Note: the PDK is modified. The flow below ran on IHP SG13G2 with a modified .lib file, in which the cells' delays, pin capacitances and power were randomly rescaled. The results are therefore not those of the original IHP SG13G2. The other PDK files (.lef, .gds, wire RC) are unchanged.

`src/rtl/lpddr2_frame_reader.sv`:
```
// LPDDR2 port-1 Avalon-MM read master streaming a frame into a show-ahead FIFO.
// Optional macro FRAME_READER_UNDERFLOW_CNT_EN adds a saturating underflow_count.
module lpddr2_frame_reader #(
  parameter int ADDR_W      = 27,
  parameter int FIFO_DEPTH  = 64,
  parameter int FRAME_WORDS = 2073600,
  parameter int BASE_ADDR   = 0
) (
  input  logic              clk,
  input  logic              reset,
  input  logic              enable,
  input  logic              local_init_done,
  input  logic              avl_waitrequest_n,
  output logic [ADDR_W-1:0] avl_address,
  output logic              avl_read,
  output logic              avl_burstbegin,
  input  logic              avl_readdatavalid,
  input  logic [31:0]       avl_readdata,
  input  logic              pix_ready,
  output logic              pix_valid,
  output logic [23:0]       pix_data,
  output logic              pix_sof,
  output logic              frame_wrap,
`ifdef FRAME_READER_UNDERFLOW_CNT_EN
  output logic [15:0]       underflow_count,
`endif
  output logic              underflow,
  output logic              busy
);

  localparam int AW = $clog2(FIFO_DEPTH);
  localparam int CW = AW + 1;

  typedef enum logic [1:0] {IDLE, RUN, STOP, FLUSH} state_t;

  state_t state, state_nxt;

  logic [ADDR_W-1:0] idx, idx_nxt;
  logic [CW-1:0]     ocnt, fcnt;
  logic [CW:0]       credit_sum;
  logic [AW-1:0]     tag_wp, tag_rp, wp, rp;
  logic              tag_q [FIFO_DEPTH];
  logic [24:0]       mem [FIFO_DEPTH];
  logic [24:0]       head;
  logic              go, accept, launch, rdv_ok;
  logic              push, pop, starve, unused_bits;

  assign go          = enable & local_init_done;
  assign accept      = avl_read & avl_waitrequest_n;
  assign rdv_ok      = avl_readdatavalid && ocnt != '0;
  assign busy        = state != IDLE;
  assign unused_bits = ^avl_readdata[31:24];

  always_ff @(posedge clk or posedge reset) begin
    if (reset) state <= IDLE;
    else       state <= state_nxt;
  end

  always_comb begin
    state_nxt = state;
    unique case (state)
      IDLE:  if (go) state_nxt = RUN;
      RUN:   if (!go) state_nxt = STOP;
      STOP:  if (!avl_read && ocnt == '0) state_nxt = FLUSH;
      FLUSH: state_nxt = IDLE;
      default: state_nxt = IDLE;
    endcase
  end

  // An accepted-this-cycle read already owns a FIFO slot.
  assign credit_sum = (CW+1)'(fcnt) + (CW+1)'(ocnt)
                    + (CW+1)'(accept);
  assign launch = state == RUN && go
               && (!avl_read || accept)
               && credit_sum < (CW+1)'(FIFO_DEPTH);

  always_comb begin
    idx_nxt = idx;
    if (accept) begin
      if (idx == ADDR_W'(FRAME_WORDS - 1)) idx_nxt = '0;
      else                                 idx_nxt = idx + 1'b1;
    end
  end

  always_ff @(posedge clk or posedge reset) begin
    if (reset) begin
      avl_read       <= 1'b0;
      avl_burstbegin <= 1'b0;
      avl_address    <= '0;
      idx            <= '0;
      frame_wrap     <= 1'b0;
    end else begin
      avl_burstbegin <= launch;
      frame_wrap     <= accept && idx == ADDR_W'(FRAME_WORDS - 1);
      idx            <= (state == IDLE) ? '0 : idx_nxt;
      if (launch) begin
        avl_read    <= 1'b1;
        avl_address <= ADDR_W'(BASE_ADDR) + idx_nxt;
      end else if (accept) begin
        avl_read <= 1'b0;
      end
    end
  end

  always_ff @(posedge clk or posedge reset) begin
    if (reset) begin
      ocnt   <= '0;
      tag_wp <= '0;
      tag_rp <= '0;
    end else begin
      if (accept && !rdv_ok)      ocnt <= ocnt + 1'b1;
      else if (!accept && rdv_ok) ocnt <= ocnt - 1'b1;
      if (accept) tag_wp <= tag_wp + 1'b1;
      if (rdv_ok) tag_rp <= tag_rp + 1'b1;
    end
  end

  always_ff @(posedge clk) begin
    if (accept) tag_q[tag_wp] <= (idx == '0);
  end

  assign push = rdv_ok;
  assign pop  = pix_valid & pix_ready;

  always_ff @(posedge clk or posedge reset) begin
    if (reset) begin
      wp   <= '0;
      rp   <= '0;
      fcnt <= '0;
    end else if (state == FLUSH) begin
      wp   <= '0;
      rp   <= '0;
      fcnt <= '0;
    end else begin
      if (push) wp <= wp + 1'b1;
      if (pop)  rp <= rp + 1'b1;
      if (push && !pop)      fcnt <= fcnt + 1'b1;
      else if (!push && pop) fcnt <= fcnt - 1'b1;
    end
  end

  always_ff @(posedge clk) begin
    if (push) mem[wp] <= {tag_q[tag_rp], avl_readdata[23:0]};
  end

  always_ff @(posedge clk) begin
    if (!reset) begin
      assert (!(push && !pop && fcnt == CW'(FIFO_DEPTH)));
    end
  end

  assign head      = mem[rp];
  assign pix_valid = fcnt != '0;
  assign pix_data  = pix_valid ? head[23:0] : '0;
  assign pix_sof   = pix_valid & head[24];

  assign starve = state == RUN && pix_ready && !pix_valid;

  always_ff @(posedge clk or posedge reset) begin
    if (reset) underflow <= 1'b0;
    else if (starve || (avl_readdatavalid && ocnt == '0))
      underflow <= 1'b1;
  end

`ifdef FRAME_READER_UNDERFLOW_CNT_EN
  always_ff @(posedge clk or posedge reset) begin
    if (reset) underflow_count <= '0;
    else if (starve && underflow_count != 16'hFFFF)
      underflow_count <= underflow_count + 1'b1;
  end
`endif

endmodule
```
`config.mk`:
```
export PLATFORM = ihp-sg13g2
export DESIGN_NAME = lpddr2_frame_reader
export DESIGN_NICKNAME = d
export VERILOG_FILES = /design/src/rtl/lpddr2_frame_reader.sv
export SDC_FILE = /design/constraint.sdc
export NUM_CORES = 2
export LEC_CHECK = 0
export BUFFER_PORTS_ARGS = -buffer_cell sg13g2_buf_2
export CORE_MARGIN = 24
export CORE_UTILIZATION = 57
export DETAILED_ROUTE_END_ITERATION = 12
export LIB_FILES = /design/modified/sg13g2_stdcell_typ_1p20V_25C.lib
export PLACE_DENSITY = 0.76
export SYNTH_ARGS = -nofsm -noshare
export SYNTH_HDL_FRONTEND = slang
export SYNTH_SLANG_ARGS = --single-unit
```
`constraint.sdc`:
```
create_clock -name clk -period 2.5 [get_ports clk]
set_input_delay 0.625 -clock clk [delete_from_list [all_inputs] [get_ports clk]]
set_output_delay 0.625 -clock clk [all_outputs]
set_load 0.05 [all_outputs]
```
`ihp-sg13g2_excerpts/config.mk`:
```
# Some lines of ihp-sg13g2/config.mk
# A value set with ?= is a default, which the design's own settings replace.
export DONT_USE_CELLS += \
sg13g2_lgcp_1 \
sg13g2_sighold \
sg13g2_slgcp_1 \
sg13g2_dfrbp_2
export IO_PLACER_V ?= Metal2
export IO_PLACER_H ?= Metal3
export MIN_ROUTING_LAYER    ?= Metal2
export MAX_ROUTING_LAYER    ?= Metal5
```
`ihp-sg13g2_excerpts/tech.lef`:
```
# Some lines of ihp-sg13g2/lef/sg13g2_tech.lef
LAYER Metal2
  TYPE ROUTING ;
  DIRECTION VERTICAL ;
  PITCH 0.48 ;
  WIDTH 0.20 ;
END Metal2
LAYER Metal3
  TYPE ROUTING ;
  DIRECTION HORIZONTAL ;
  PITCH 0.42 ;
  WIDTH 0.20 ;
END Metal3
LAYER Metal4
  TYPE ROUTING ;
  DIRECTION VERTICAL ;
  PITCH 0.48 ;
  WIDTH 0.20 ;
END Metal4
LAYER Metal5
  TYPE ROUTING ;
  DIRECTION HORIZONTAL ;
  PITCH 0.42 ;
  WIDTH 0.20 ;
END Metal5
# Some lines of ihp-sg13g2/lef/sg13g2_stdcell.lef
SITE CoreSite
  CLASS CORE ;
  SIZE 0.48 BY 3.78 ;
END CoreSite
```
`ihp-sg13g2_excerpts/setRC.tcl`:
```
# Some lines of ihp-sg13g2/setRC.tcl
# kohm/um and pF/um, for estimates until the routed wires are extracted.
set_layer_rc -layer Metal2 -resistance 2.53519E-03 -capacitance 1.69121E-04
set_layer_rc -layer Metal3 -resistance 1.54329E-03 -capacitance 1.82832E-04
set_layer_rc -layer Metal4 -resistance 6.31424E-04 -capacitance 1.66454E-04
set_layer_rc -layer Metal5 -resistance 6.84051E-04 -capacitance 8.57431E-05
set_wire_rc -signal -resistance 2.07259E-03 -capacitance 1.73072E-04
set_wire_rc -clock -resistance 2.48603E-03 -capacitance 1.44812E-04
```
`ihp-sg13g2_excerpts/modified/cells.lib`:
```
/* modified .lib: these are not the original PDK's values */
/* An excerpt, not the whole library; the values are the modified ones that the flow read. Cells:
   for some kinds of gate, the type with the most instances after synthesis. Some cells of the worst
   setup path after synthesis are included. Some of that path's arcs have their delay table, with
   only the index points near the path's slews and loads. Where several tables fit an arc's edges,
   the slowest sets its delay; tables that set no delay on this path are left out. Further tables
   are examples, with their first few index points only. Other cells, attributes and tables are
   omitted. */
/* /design/modified/sg13g2_stdcell_typ_1p20V_25C.lib (modified) */
library (sg13g2_stdcell_typ_1p20V_25C) {
  delay_model : table_lookup;
  capacitive_load_unit (1,pf);
  leakage_power_unit : "1pW";
  time_unit : "1ns";
  voltage_unit : "1V";
  input_threshold_pct_fall : 50;
  input_threshold_pct_rise : 50;
  nom_voltage : 1.2;
  output_threshold_pct_fall : 50;
  output_threshold_pct_rise : 50;
  slew_lower_threshold_pct_fall : 20;
  slew_lower_threshold_pct_rise : 20;
  slew_upper_threshold_pct_fall : 80;
  slew_upper_threshold_pct_rise : 80;
  power_lut_template (POWER_7x7ds1) {
    variable_1 : input_transition_time;
    variable_2 : total_output_net_capacitance;
  }
  lu_table_template (TIMING_DELAY_7x7ds1) {
    variable_1 : input_net_transition;
    variable_2 : total_output_net_capacitance;
  }
  power_lut_template (passive_POWER_7x1ds1) {
    variable_1 : input_transition_time;
  }
  cell (sg13g2_a21oi_1) {
    area : 9.072;
    cell_leakage_power : 109.898;
    pin (Y) {
      direction : "output";
      function : "!((A1*A2)+B1)";
      timing () {
        related_pin : "A2";
        timing_sense : negative_unate;
        timing_type : combinational;
        cell_fall (TIMING_DELAY_7x7ds1) {
          index_1 ("0.0186, 0.0966");
          index_2 ("0.001, 0.0234, 0.039");
          values ( \
            "0.024924, 0.0787985, 0.115284", \
            "0.0413394, 0.100082, 0.136871" \
          );
        }
      }
    }
    pin (A1) {
      direction : "input";
      capacitance : 0.00256183;
    }
    pin (A2) {
      direction : "input";
      capacitance : 0.00259207;
    }
    pin (B1) {
      direction : "input";
      capacitance : 0.00244655;
    }
  }
  cell (sg13g2_and2_1) {
    area : 9.072;
    cell_leakage_power : 152.747;
    pin (X) {
      direction : "output";
      function : "(A*B)";
      timing () {
        related_pin : "A";
        timing_sense : positive_unate;
        timing_type : combinational;
        cell_rise (TIMING_DELAY_7x7ds1) {
          index_1 ("0.0186, 0.0966, 0.174");
          index_2 ("0.001, 0.0234");
          values ( \
            "0.0411044, 0.0837508", \
            "0.0610621, 0.104312", \
            "0.0741588, 0.117921" \
          );
        }
      }
    }
    pin (A) {
      direction : "input";
      capacitance : 0.0021866;
    }
    pin (B) {
      direction : "input";
      capacitance : 0.00218106;
    }
  }
  cell (sg13g2_buf_1) {
    area : 7.2576;
    cell_leakage_power : 150.031;
    pin (X) {
      direction : "output";
      function : "A";
      internal_power () {
        related_pin : "A";
        rise_power (POWER_7x7ds1) {
          index_1 ("0.0186, 0.0966");
          index_2 ("0.001, 0.0234");
          values ( \
            "0.00617157, 0.00661437", \
            "0.00587849, 0.00624144" \
          );
        }
      }
    }
    pin (A) {
      direction : "input";
      capacitance : 0.00176544;
    }
  }
  cell (sg13g2_buf_8) {
    area : 23.5872;
    pin (X) {
      direction : "output";
      function : "A";
      timing () {
        related_pin : "A";
        timing_sense : positive_unate;
        timing_type : combinational;
        cell_fall (TIMING_DELAY_7x7ds1) {
          index_1 ("0.0186, 0.0966");
          index_2 ("0.001, 0.1872, 0.312");
          values ( \
            "0.0592584, 0.120869, 0.154444", \
            "0.0941861, 0.156934, 0.190565" \
          );
        }
      }
    }
    pin (A) {
      direction : "input";
      capacitance : 0.00668131;
    }
  }
  cell (sg13g2_dfrbpq_1) {
    area : 48.9888;
    cell_leakage_power : 689.197;
    pin (Q) {
      direction : "output";
      function : "IQ";
      timing () {
        related_pin : "CLK";
        timing_sense : non_unate;
        timing_type : rising_edge;
        cell_fall (TIMING_DELAY_7x7ds1) {
          index_1 ("0.0186, 0.0966");
          index_2 ("0.001, 0.0234, 0.039");
          values ( \
            "0.0771425, 0.104559, 0.121866", \
            "0.095947, 0.123426, 0.140801" \
          );
        }
      }
    }
    pin (CLK) {
      direction : "input";
      capacitance : 0.00315744;
      internal_power () {
        rise_power (passive_POWER_7x1ds1) {
          index_1 ("0.0186, 0.0966, 0.174");
          values ( \
            "0.0113782, 0.0109803, 0.0110075" \
          );
        }
      }
    }
    pin (D) {
      direction : "input";
      capacitance : 0.00161837;
    }
    pin (RESET_B) {
      direction : "input";
      capacitance : 0.00579879;
    }
    ff (IQ,IQN) {
      clear : "RESET_B'";
      clocked_on : "CLK";
      next_state : "D";
    }
  }
  cell (sg13g2_inv_1) {
    area : 5.4432;
    cell_leakage_power : 50.4026;
    pin (Y) {
      direction : "output";
      function : "!(A)";
      timing () {
        related_pin : "A";
        timing_sense : negative_unate;
        timing_type : combinational;
        cell_rise (TIMING_DELAY_7x7ds1) {
          index_1 ("0.0186, 0.0966");
          index_2 ("0.001, 0.0234, 0.039");
          values ( \
            "0.0121332, 0.0500892, 0.0756008", \
            "0.0235017, 0.0751536, 0.101682" \
          );
        }
      }
    }
    pin (A) {
      direction : "input";
      capacitance : 0.00312552;
    }
  }
  cell (sg13g2_mux2_1) {
    area : 18.144;
    cell_leakage_power : 347.338;
    pin (X) {
      direction : "output";
      function : "(!S*A0)+(S*A1)";
      internal_power () {
        related_pin : "S";
        rise_power (POWER_7x7ds1) {
          index_1 ("0.0186, 0.0966, 0.174");
          index_2 ("0.001, 0.0234");
          values ( \
            "0.0130705, 0.0136186", \
            "0.012939, 0.0134593", \
            "0.0128941, 0.0133124" \
          );
        }
      }
    }
    pin (A0) {
      direction : "input";
      capacitance : 0.00228005;
    }
    pin (A1) {
      direction : "input";
      capacitance : 0.00236538;
    }
    pin (S) {
      direction : "input";
      capacitance : 0.00414125;
    }
  }
  cell (sg13g2_mux4_1) {
    area : 38.1024;
    pin (X) {
      direction : "output";
      function : "(A0*(!S0*!S1))+(A1*(S0*!S1))+(A2*(!S0*S1))+(A3*(S0*S1))";
      timing () {
        related_pin : "S0";
        timing_sense : negative_unate;
        timing_type : combinational;
        when : "(A2 * !A3 * S1)";
        cell_rise (TIMING_DELAY_7x7ds1) {
          index_1 ("0.0186, 0.0966");
          index_2 ("0.001, 0.0234, 0.039");
          values ( \
            "0.159959, 0.233326, 0.274375", \
            "0.193903, 0.267566, 0.308384" \
          );
        }
      }
    }
    pin (A0) {
      direction : "input";
      capacitance : 0.00228157;
    }
    pin (A1) {
      direction : "input";
      capacitance : 0.00226299;
    }
    pin (A2) {
      direction : "input";
      capacitance : 0.00228046;
    }
    pin (A3) {
      direction : "input";
      capacitance : 0.0023311;
    }
    pin (S0) {
      direction : "input";
      capacitance : 0.006764;
    }
    pin (S1) {
      direction : "input";
      capacitance : 0.0041148;
    }
  }
  cell (sg13g2_nand2_1) {
    area : 7.2576;
    cell_leakage_power : 73.121;
    pin (Y) {
      direction : "output";
      function : "!(A*B)";
      timing () {
        related_pin : "A";
        timing_sense : negative_unate;
        timing_type : combinational;
        cell_rise (TIMING_DELAY_7x7ds1) {
          index_1 ("0.0186, 0.0966");
          index_2 ("0.001, 0.0234, 0.039");
          values ( \
            "0.0195375, 0.0746999, 0.111883", \
            "0.0375868, 0.111381, 0.14989" \
          );
        }
      }
    }
    pin (A) {
      direction : "input";
      capacitance : 0.00279935;
    }
    pin (B) {
      direction : "input";
      capacitance : 0.00288878;
    }
  }
  cell (sg13g2_nor2_1) {
    area : 7.2576;
    cell_leakage_power : 110.288;
    pin (Y) {
      direction : "output";
      function : "!(A+B)";
      timing () {
        related_pin : "A";
        timing_sense : negative_unate;
        timing_type : combinational;
        cell_rise (TIMING_DELAY_7x7ds1) {
          index_1 ("0.0186, 0.0966");
          index_2 ("0.001, 0.0234");
          values ( \
            "0.0234908, 0.0968335", \
            "0.0367419, 0.114262" \
          );
        }
      }
    }
    pin (A) {
      direction : "input";
      capacitance : 0.00304068;
    }
    pin (B) {
      direction : "input";
      capacitance : 0.00291906;
    }
  }
  cell (sg13g2_o21ai_1) {
    area : 9.072;
    cell_leakage_power : 94.98;
    pin (Y) {
      direction : "output";
      function : "!((A1+A2)*B1)";
      timing () {
        related_pin : "A2";
        timing_sense : negative_unate;
        timing_type : combinational;
        cell_rise (TIMING_DELAY_7x7ds1) {
          index_1 ("0.0186, 0.0966");
          index_2 ("0.039, 0.0648");
          values ( \
            "0.265464, 0.410909", \
            "0.294967, 0.440509" \
          );
        }
      }
    }
    pin (A1) {
      direction : "input";
      capacitance : 0.00354013;
    }
    pin (A2) {
      direction : "input";
      capacitance : 0.00350763;
    }
    pin (B1) {
      direction : "input";
      capacitance : 0.00337011;
    }
  }
  cell (sg13g2_or4_1) {
    area : 14.5152;
    cell_leakage_power : 106.734;
    pin (X) {
      direction : "output";
      function : "(A+B+C+D)";
      timing () {
        related_pin : "A";
        timing_sense : positive_unate;
        timing_type : combinational;
        cell_rise (TIMING_DELAY_7x7ds1) {
          index_1 ("0.0186, 0.0966, 0.174");
          index_2 ("0.001, 0.0234, 0.039");
          values ( \
            "0.037828, 0.076827, 0.101571", \
            "0.0619528, 0.100866, 0.125618", \
            "0.0786234, 0.118228, 0.14289" \
          );
        }
      }
    }
    pin (A) {
      direction : "input";
      capacitance : 0.00230319;
    }
    pin (B) {
      direction : "input";
      capacitance : 0.00222246;
    }
    pin (C) {
      direction : "input";
      capacitance : 0.00219331;
    }
    pin (D) {
      direction : "input";
      capacitance : 0.00212024;
    }
  }
  cell (sg13g2_tiehi) {
    area : 7.2576;
    cell_leakage_power : 38.3236;
    pin (L_HI) {
      direction : "output";
      function : "1";
    }
  }
  cell (sg13g2_xnor2_1) {
    area : 14.5152;
    cell_leakage_power : 231.773;
    pin (Y) {
      direction : "output";
      function : "!(A^B)";
      timing () {
        related_pin : "A";
        timing_sense : non_unate;
        timing_type : combinational;
        cell_rise (TIMING_DELAY_7x7ds1) {
          index_1 ("0.0186, 0.0966");
          index_2 ("0.001, 0.0234, 0.039");
          values ( \
            "0.028286, 0.0969358, 0.1437", \
            "0.0426077, 0.113663, 0.160617" \
          );
        }
      }
    }
    pin (A) {
      direction : "input";
      capacitance : 0.004385;
    }
    pin (B) {
      direction : "input";
      capacitance : 0.00396888;
    }
  }
}
```
The following results are with the modified .lib, not the original.
After elaboration in Yosys (flattened, before gate mapping)
Memory sizes are Yosys's and may differ from the RTL's.
Cells that the tools add are included.
{"block": "totals", "ff_bits": 98, "mem_bits_rw": 1664, "input_bits": 39, "output_inout_bits": 58, "wordCells": 93, "memories": 2}
{"name": "mem", "depth": 64, "word_bits": 25, "read_ports": 1, "rd_clocked_by_memory_dff": 0, "write_ports": 1, "line_no": "43", "source": "logic [24:0] mem [FIFO_DEPTH];"}
{"name": "tag_q", "depth": 64, "word_bits": 1, "read_ports": 1, "rd_clocked_by_memory_dff": 0, "write_ports": 1, "line_no": "42", "source": "logic tag_q [FIFO_DEPTH];"}
{"block": "classes", "add_sub_neg": 11, "n_lt_le_gt_ge": 1, "eq_ne": 7, "muxes": 23, "n_bitwise": 4, "reduce_logical": 32}
{"operator": "$mux W27", "count": 3}
{"operator": "$mux W7", "count": 5}
{"operator": "$add A27 B1 Y27 const B", "count": 1}
{"operator": "$eq A27 B21 Y1 const B", "count": 1}
{"operator": "$logic_not A27 Y1", "count": 1}
{"operator": "$add A6 B1 Y6 const B", "count": 4}
{"operator": "$mux W24", "count": 1}
{"operator": "$mux W6", "count": 4}
{"operator": "$add A7 B1 Y7 const B", "count": 2}
{"operator": "$reduce_bool A7 Y1", "count": 2}
{"operator": "$sub A7 B1 Y7 const B", "count": 2}
{"operator": "$logic_and A1 B1 Y1", "count": 13}
{"operator": "$reduce_bool A2 Y1", "count": 5}
{"operator": "$add A7 B7 Y8", "count": 1}
{"operator": "$add A8 B1 Y8", "count": 1}
{"operator": "$lt A8 B7 Y1 const B", "count": 1}
{"operator": "$pmux W2 S4", "count": 1}
{"operator": "$logic_not A7 Y1", "count": 1}
{"operator": "$mux W1", "count": 6}
{"operator": "$mux W2", "count": 3}
{"operator": "$ne A2 B2 Y1 const B", "count": 3}
{"operator": "$logic_not A1 Y1", "count": 5}
{"operator": "$and A1 B1 Y1", "count": 4}
{"operator": "$eq A2 B2 Y1 const B", "count": 2}
{"operator": "5 further kinds", "count": 6}

Longest topological paths before layout
{"block": "logic_depth", "word_depth": 7, "depth_mapped": 12, "mapped_depth_nobuf": 7}

Worst setup path after synthesis
Ideal clock, no wire load.
{"block": "synth_timing", "path_type": "register to output", "startpoint": "reg rp[2]", "endpoint": "out pix_data[10]", "arrival_time_ns": 1.100, "required_ns": 1.875, "path_slack_ns": 0.775, "path_stages_with_launch": 9, "n_path_buf": 4, "path_cell_list": "dfrbpq_1 -> buf_8 -> buf_8 -> buf_8 -> buf_4 -> mux4_1 -> a21oi_1 -> mux4_1 -> o21ai_1"}
{"block": "synth_via", "elab_chain_len": 2}
{"element": "from (decl)", "line_no": "41", "source": "logic [AW-1:0] tag_wp, tag_rp, wp, rp;"}
{"element": "from (signal assigned)", "line_no": "136", "source": "if (pop) rp <= rp + 1'b1;"}
{"element": "$mem_v2 Z64 W25"}
{"element": "$mux W24", "line_no": "154", "source": "assign pix_data = pix_valid ? head[23:0] : '0;"}
{"element": "to (decl)", "line_no": "21", "source": "output logic [23:0] pix_data,"}
No other way between the ends.

Worst setup path in the final report
{"block": "layout_timing", "startpoint": "reg rp[2]", "endpoint": "out pix_data[18]"}
The elaborated chain is that of the path after synthesis.

The excerpt's cells in the synthesized netlist
{"cell": "dfrbpq_1", "count": 1762, "area_um2": 86318.3}
{"cell": "mux2_1", "count": 1695, "area_um2": 30754.1}
{"cell": "mux4_1", "count": 492, "area_um2": 18746.4}
{"cell": "buf_1", "count": 252, "area_um2": 1828.9}
{"cell": "buf_8", "count": 240, "area_um2": 5660.9}
{"cell": "nand2_1", "count": 188, "area_um2": 1364.4}
{"cell": "nor2_1", "count": 119, "area_um2": 863.7}
{"cell": "o21ai_1", "count": 111, "area_um2": 1007.0}
{"cell": "and2_1", "count": 51, "area_um2": 462.7}
{"cell": "a21oi_1", "count": 47, "area_um2": 426.4}
{"cell": "xnor2_1", "count": 40, "area_um2": 580.6}
{"cell": "inv_1", "count": 22, "area_um2": 119.8}
{"cell": "or4_1", "count": 5, "area_um2": 72.6}
{"cell": "tiehi", "count": 1, "area_um2": 7.3}
{"cell": "types not in the excerpt (26)", "count": 375, "area_um2": 4748.1}
{"cell": "total", "count": 5400, "area_um2": 152961.0}

Slew, load and delay along the worst setup path after synthesis
Ideal clock, no wire load.
{"block": "synth_path_start", "path_type": "register to output", "launch_clock_arrival_ns": 0.0000}
{"cell": "dfrbpq_1", "pins": "CLK->Q", "edge_in_out": "rise->fall", "input_slew_ns": 0.0000, "output_load_pF": 0.0066, "arc_delay_ns": 0.0795}
{"cell": "buf_8", "pins": "A->X", "edge_in_out": "fall->fall", "input_slew_ns": 0.0152, "output_load_pF": 0.0225, "arc_delay_ns": 0.0648}
{"cell": "buf_8", "pins": "A->X", "edge_in_out": "fall->fall", "input_slew_ns": 0.0225, "output_load_pF": 0.0346, "arc_delay_ns": 0.0721}
{"cell": "buf_8", "pins": "A->X", "edge_in_out": "fall->fall", "input_slew_ns": 0.0268, "output_load_pF": 0.0438, "arc_delay_ns": 0.0771}
{"cell": "buf_4", "pins": "A->X", "edge_in_out": "fall->fall", "input_slew_ns": 0.0301, "output_load_pF": 0.0519, "arc_delay_ns": 0.0971}
{"cell": "mux4_1", "pins": "S0->X", "edge_in_out": "fall->rise", "input_slew_ns": 0.0504, "output_load_pF": 0.0026, "arc_delay_ns": 0.1791}
{"cell": "a21oi_1", "pins": "A2->Y", "edge_in_out": "rise->fall", "input_slew_ns": 0.0310, "output_load_pF": 0.0023, "arc_delay_ns": 0.0307}
{"cell": "mux4_1", "pins": "A3->X", "edge_in_out": "fall->fall", "input_slew_ns": 0.0224, "output_load_pF": 0.0033, "arc_delay_ns": 0.1652}
{"cell": "o21ai_1", "pins": "A2->Y", "edge_in_out": "fall->rise", "input_slew_ns": 0.0360, "output_load_pF": 0.0500, "arc_delay_ns": 0.3341}
{"block": "synth_path_end", "arrival_time_ns": 1.0998, "required_ns": 1.8750, "path_slack_ns": 0.7752}

The following results are with the modified .lib, not the original.
==> impl_metrics.csv <==
group,metric,value,unit
outcome,status,"finished with violations",
outcome,violations,"fanout limit",
yosys,synthCells,5400,
sta,skew,0.0136,ns
yosys,synth_ff_type,"dfrbpq_1",
cts,cts_max_level,5,
cts,insertion_delay,0.40,ns
yosys,yosys-top-cells-area,"dfrbpq_1 (56%), mux2_1 (20%), mux4_1 (12%)",
cts,cts_buffers,270,
final_layout,diodes,0,
final_layout,fin_util,0.669,
sta,worst_pin_slew,0.632,ns
cts,root_buffer,"buf_16",
route,wl_metal2,154,mm
yosys,post_synth_num_cell_types,40,
placement,dp_cells,7355,
sta,relSlewSlack,0.748,
route,drc_errors,0,
cts,clk_pin_slew,0.02,ns
yosys,ys_ff_latch,1762,
placement,hpwl,225,mm
final_layout,drive_gt1_frac,0.0914,
route,wl_per_cell,39.5,um
floorplanning,core,266000,um^2
critical_path,end_kind,"primary output",
cts,cts_tree,"built",
min_path,hold_class,"reg -> reg",
cts,cts_buffer_depth,4,
global_routing,first_global_vias,51867,
sta,max_freq,402,MHz
global_routing,grt_usage,0.119,
route,route.vias.total,47870,
floorplanning,fp.dieW,566,um
sta,hold_viol,0,
critical_path,crit_type,"reg -> out",
yosys,yosysTopAreaCell,"dfrbpq_1",
yosys,synth_top_cell_area_share,0.564,
critical_path,cp_max_fo,8,
route,vias_per_cell,6.25,
placement,routabilityCongestion,0.488,
yosys,synth_area,153000,um^2
route,firstDrtPassIters,5,
pwr,powerDensity,573,nW/um^2
sta,rsz0062_at_grt,"true",
route,drt_wl_total,303,mm
yosys,yosysWarnings,1,
yosys,avgSynthCellArea,28.3,um^2
global_routing,grt_pass1_wl,437,mm
final_layout,layout.nets,7694,
critical_path,r2r_setup_slack,0.59,ns
route,initialDrtViolationCount,2131,
floorplanning,taps,0,
sta,finalSetupViolCount,0,
floorplanning,ios,97,
final_layout,instances_no_fill,7658,
sta,period_share,0.994,
floorplanning,initial_core_util,0.574,
route,wl_metal3,142,mm
route,ant_nets,0,
sta,maxSlewViolCount,0,
critical_path,crit_required,1.88,ns
sta,drv_fanout,1,
sta,fin_crit,2.48,ns
global_routing,grt_max_degree,17,
job,maxCapViolations,0,
critical_path,cp.arrival,1.86,ns
pwr,power.leakage,6070,nW
floorplanning,die_h,566,um
final_layout,area_growth,16.5,%
cts,cts.sinks,1762,
global_routing,antenna_found_initial,2,
floorplanning,dieArea,320000,um^2
cts,hold_buffers,0,
pwr,ir_drop,17600,uV
floorplanning,num_rows,136,
yosys,yosysSeqAreaShare,0.564,
global_routing,grt_overflow,0,
route,wl_metal4,6.08,mm
critical_path,critPathLaunchType,"flop",
placement,io_buffers,88,
## registers in the layout, indices dropped and copies added (netlist names)
register	flops
mem	1600
tag_q	64
avl_address	27
idx	27
fcnt	7
ocnt	7
rp	6
tag_rp	6
tag_wp	6
wp	6
state	2
avl_burstbegin	1
avl_read	1
frame_wrap	1
underflow	1
## layout by cell type (no fill, tap or decap), drive strengths merged, types with 17 or more instances in the layout
cell / netlist / routed
dfrbpq: 1762 / 1762
mux2: 1696 / 1696
tiehi: 1 / 1664
buf: 664 / 1259
mux4: 492 / 492
nand2: 189 / 189
nor2: 127 / 127
o21ai: 111 / 111
and2: 51 / 51
a21oi: 49 / 49
xnor2: 40 / 40
nand2b: 31 / 31
nand3: 25 / 25
nor3: 23 / 23
inv: 23 / 23
xor2: 22 / 22
nor2b: 18 / 18
nand4: 17 / 17
## power by group
| part | internal [mW] | switching [mW] |
|---|---|---|
| Combinational | 19.9 | 9.12 |
| Clock | 17.3 | 8.22 |
| Sequential | 45.8 | 1.69 |
## cell usage after synthesis, types with 23 or more instances
cell type  count
nand2_1      188
mux4_1       492
a21oi_1       47
o21ai_1      111
buf_4         89
nand2b_1      30
nor2_1       119
buf_2         71
and2_1        51
xnor2_1       40
buf_8        240
nor3_1        23
buf_1        252
nand3_1       25
dfrbpq_1    1762
mux2_1      1695
## cell families (layout without fill, tap and decap cells)
logic type      after synthesis  count (layout)  synth area share
other cells                   1            1664         0.0000474
simple gates                520             520            0.0287
flops                      1762            1762             0.564
buf+inv                     687            1282            0.0660
compound gates              180             180            0.0113
xor+xnor                     62              62           0.00588
mux                        2188            2188             0.324
## final cells by class
cell class	count	area, um^2
Fill cell	10955	88000
Sequential cell	1762	86300
Multi-Input combinational cell	2950	56600
Clock buffer	275	12500
Tie cell	1664	12100
Timing Repair Buffer	984	10600
Inverter	23	131
## layer usage
metal   track usage  share of wire
Metal2        0.276           0.51
Metal3        0.205           0.47
Metal4      0.00197          0.020
Metal5     0.000168        0.00056
## timing repair
action,in CTS,in global routing
setup buffers,9,23
gates resized for setup,337,109
pin swaps,9,10
hold endpoints to repair,0,0
endpoints found under the setup margin,25,25
## stage by stage
stage	setup slack, ns	total power [mW]	TNS [ns]	hold slack, ns	cell area (um^2)
after floorplan	0.730	69.3	0	0.148	165000
after global placement	-0.0285	73.4	-0.101	0.137	162000
after detailed placement	-0.0751	73.7	-0.349	0.139	162000
after CTS	-0.112	101	-1.39	0.142	177000
after global routing	-0.171	104	-2.88	0.152	178000
final	0.0150	102	0	0.141	178000
## critical path: stages, from the launching register on
cell	delay [ns]
dfrbpq_2	0.18
buf_2	0.12
buf_16	0.07
buf_1	0.07
buf_8	0.09
mux4_1	0.28
mux4_1	0.23
mux4_1	0.25
and2_1	0.06
buf_4	0.09
## final timing paths
check / startpoint / depth (start not counted) / to
worst max-delay path: rp[2]$_DFFE_PP0P_ / 9 / pix_data[18]
worst min-delay path: tag_rp[4]$_DFFE_PP0P_ / 1 / tag_rp[4]$_DFFE_PP0P_
worst max register to register: tag_rp[0]$_DFFE_PP0P_ / 9 / mem[14][24]$_DFFE_PP_
worst min register to register: tag_rp[4]$_DFFE_PP0P_ / 1 / tag_rp[4]$_DFFE_PP0P_
max in group asynchronous: reset / 5 / tag_wp[3]$_DFFE_PP0P_
min in group asynchronous: reset / 2 / avl_address[24]$_DFFE_PP0P_
No activity file was read; power rests on OpenSTA's default activity.
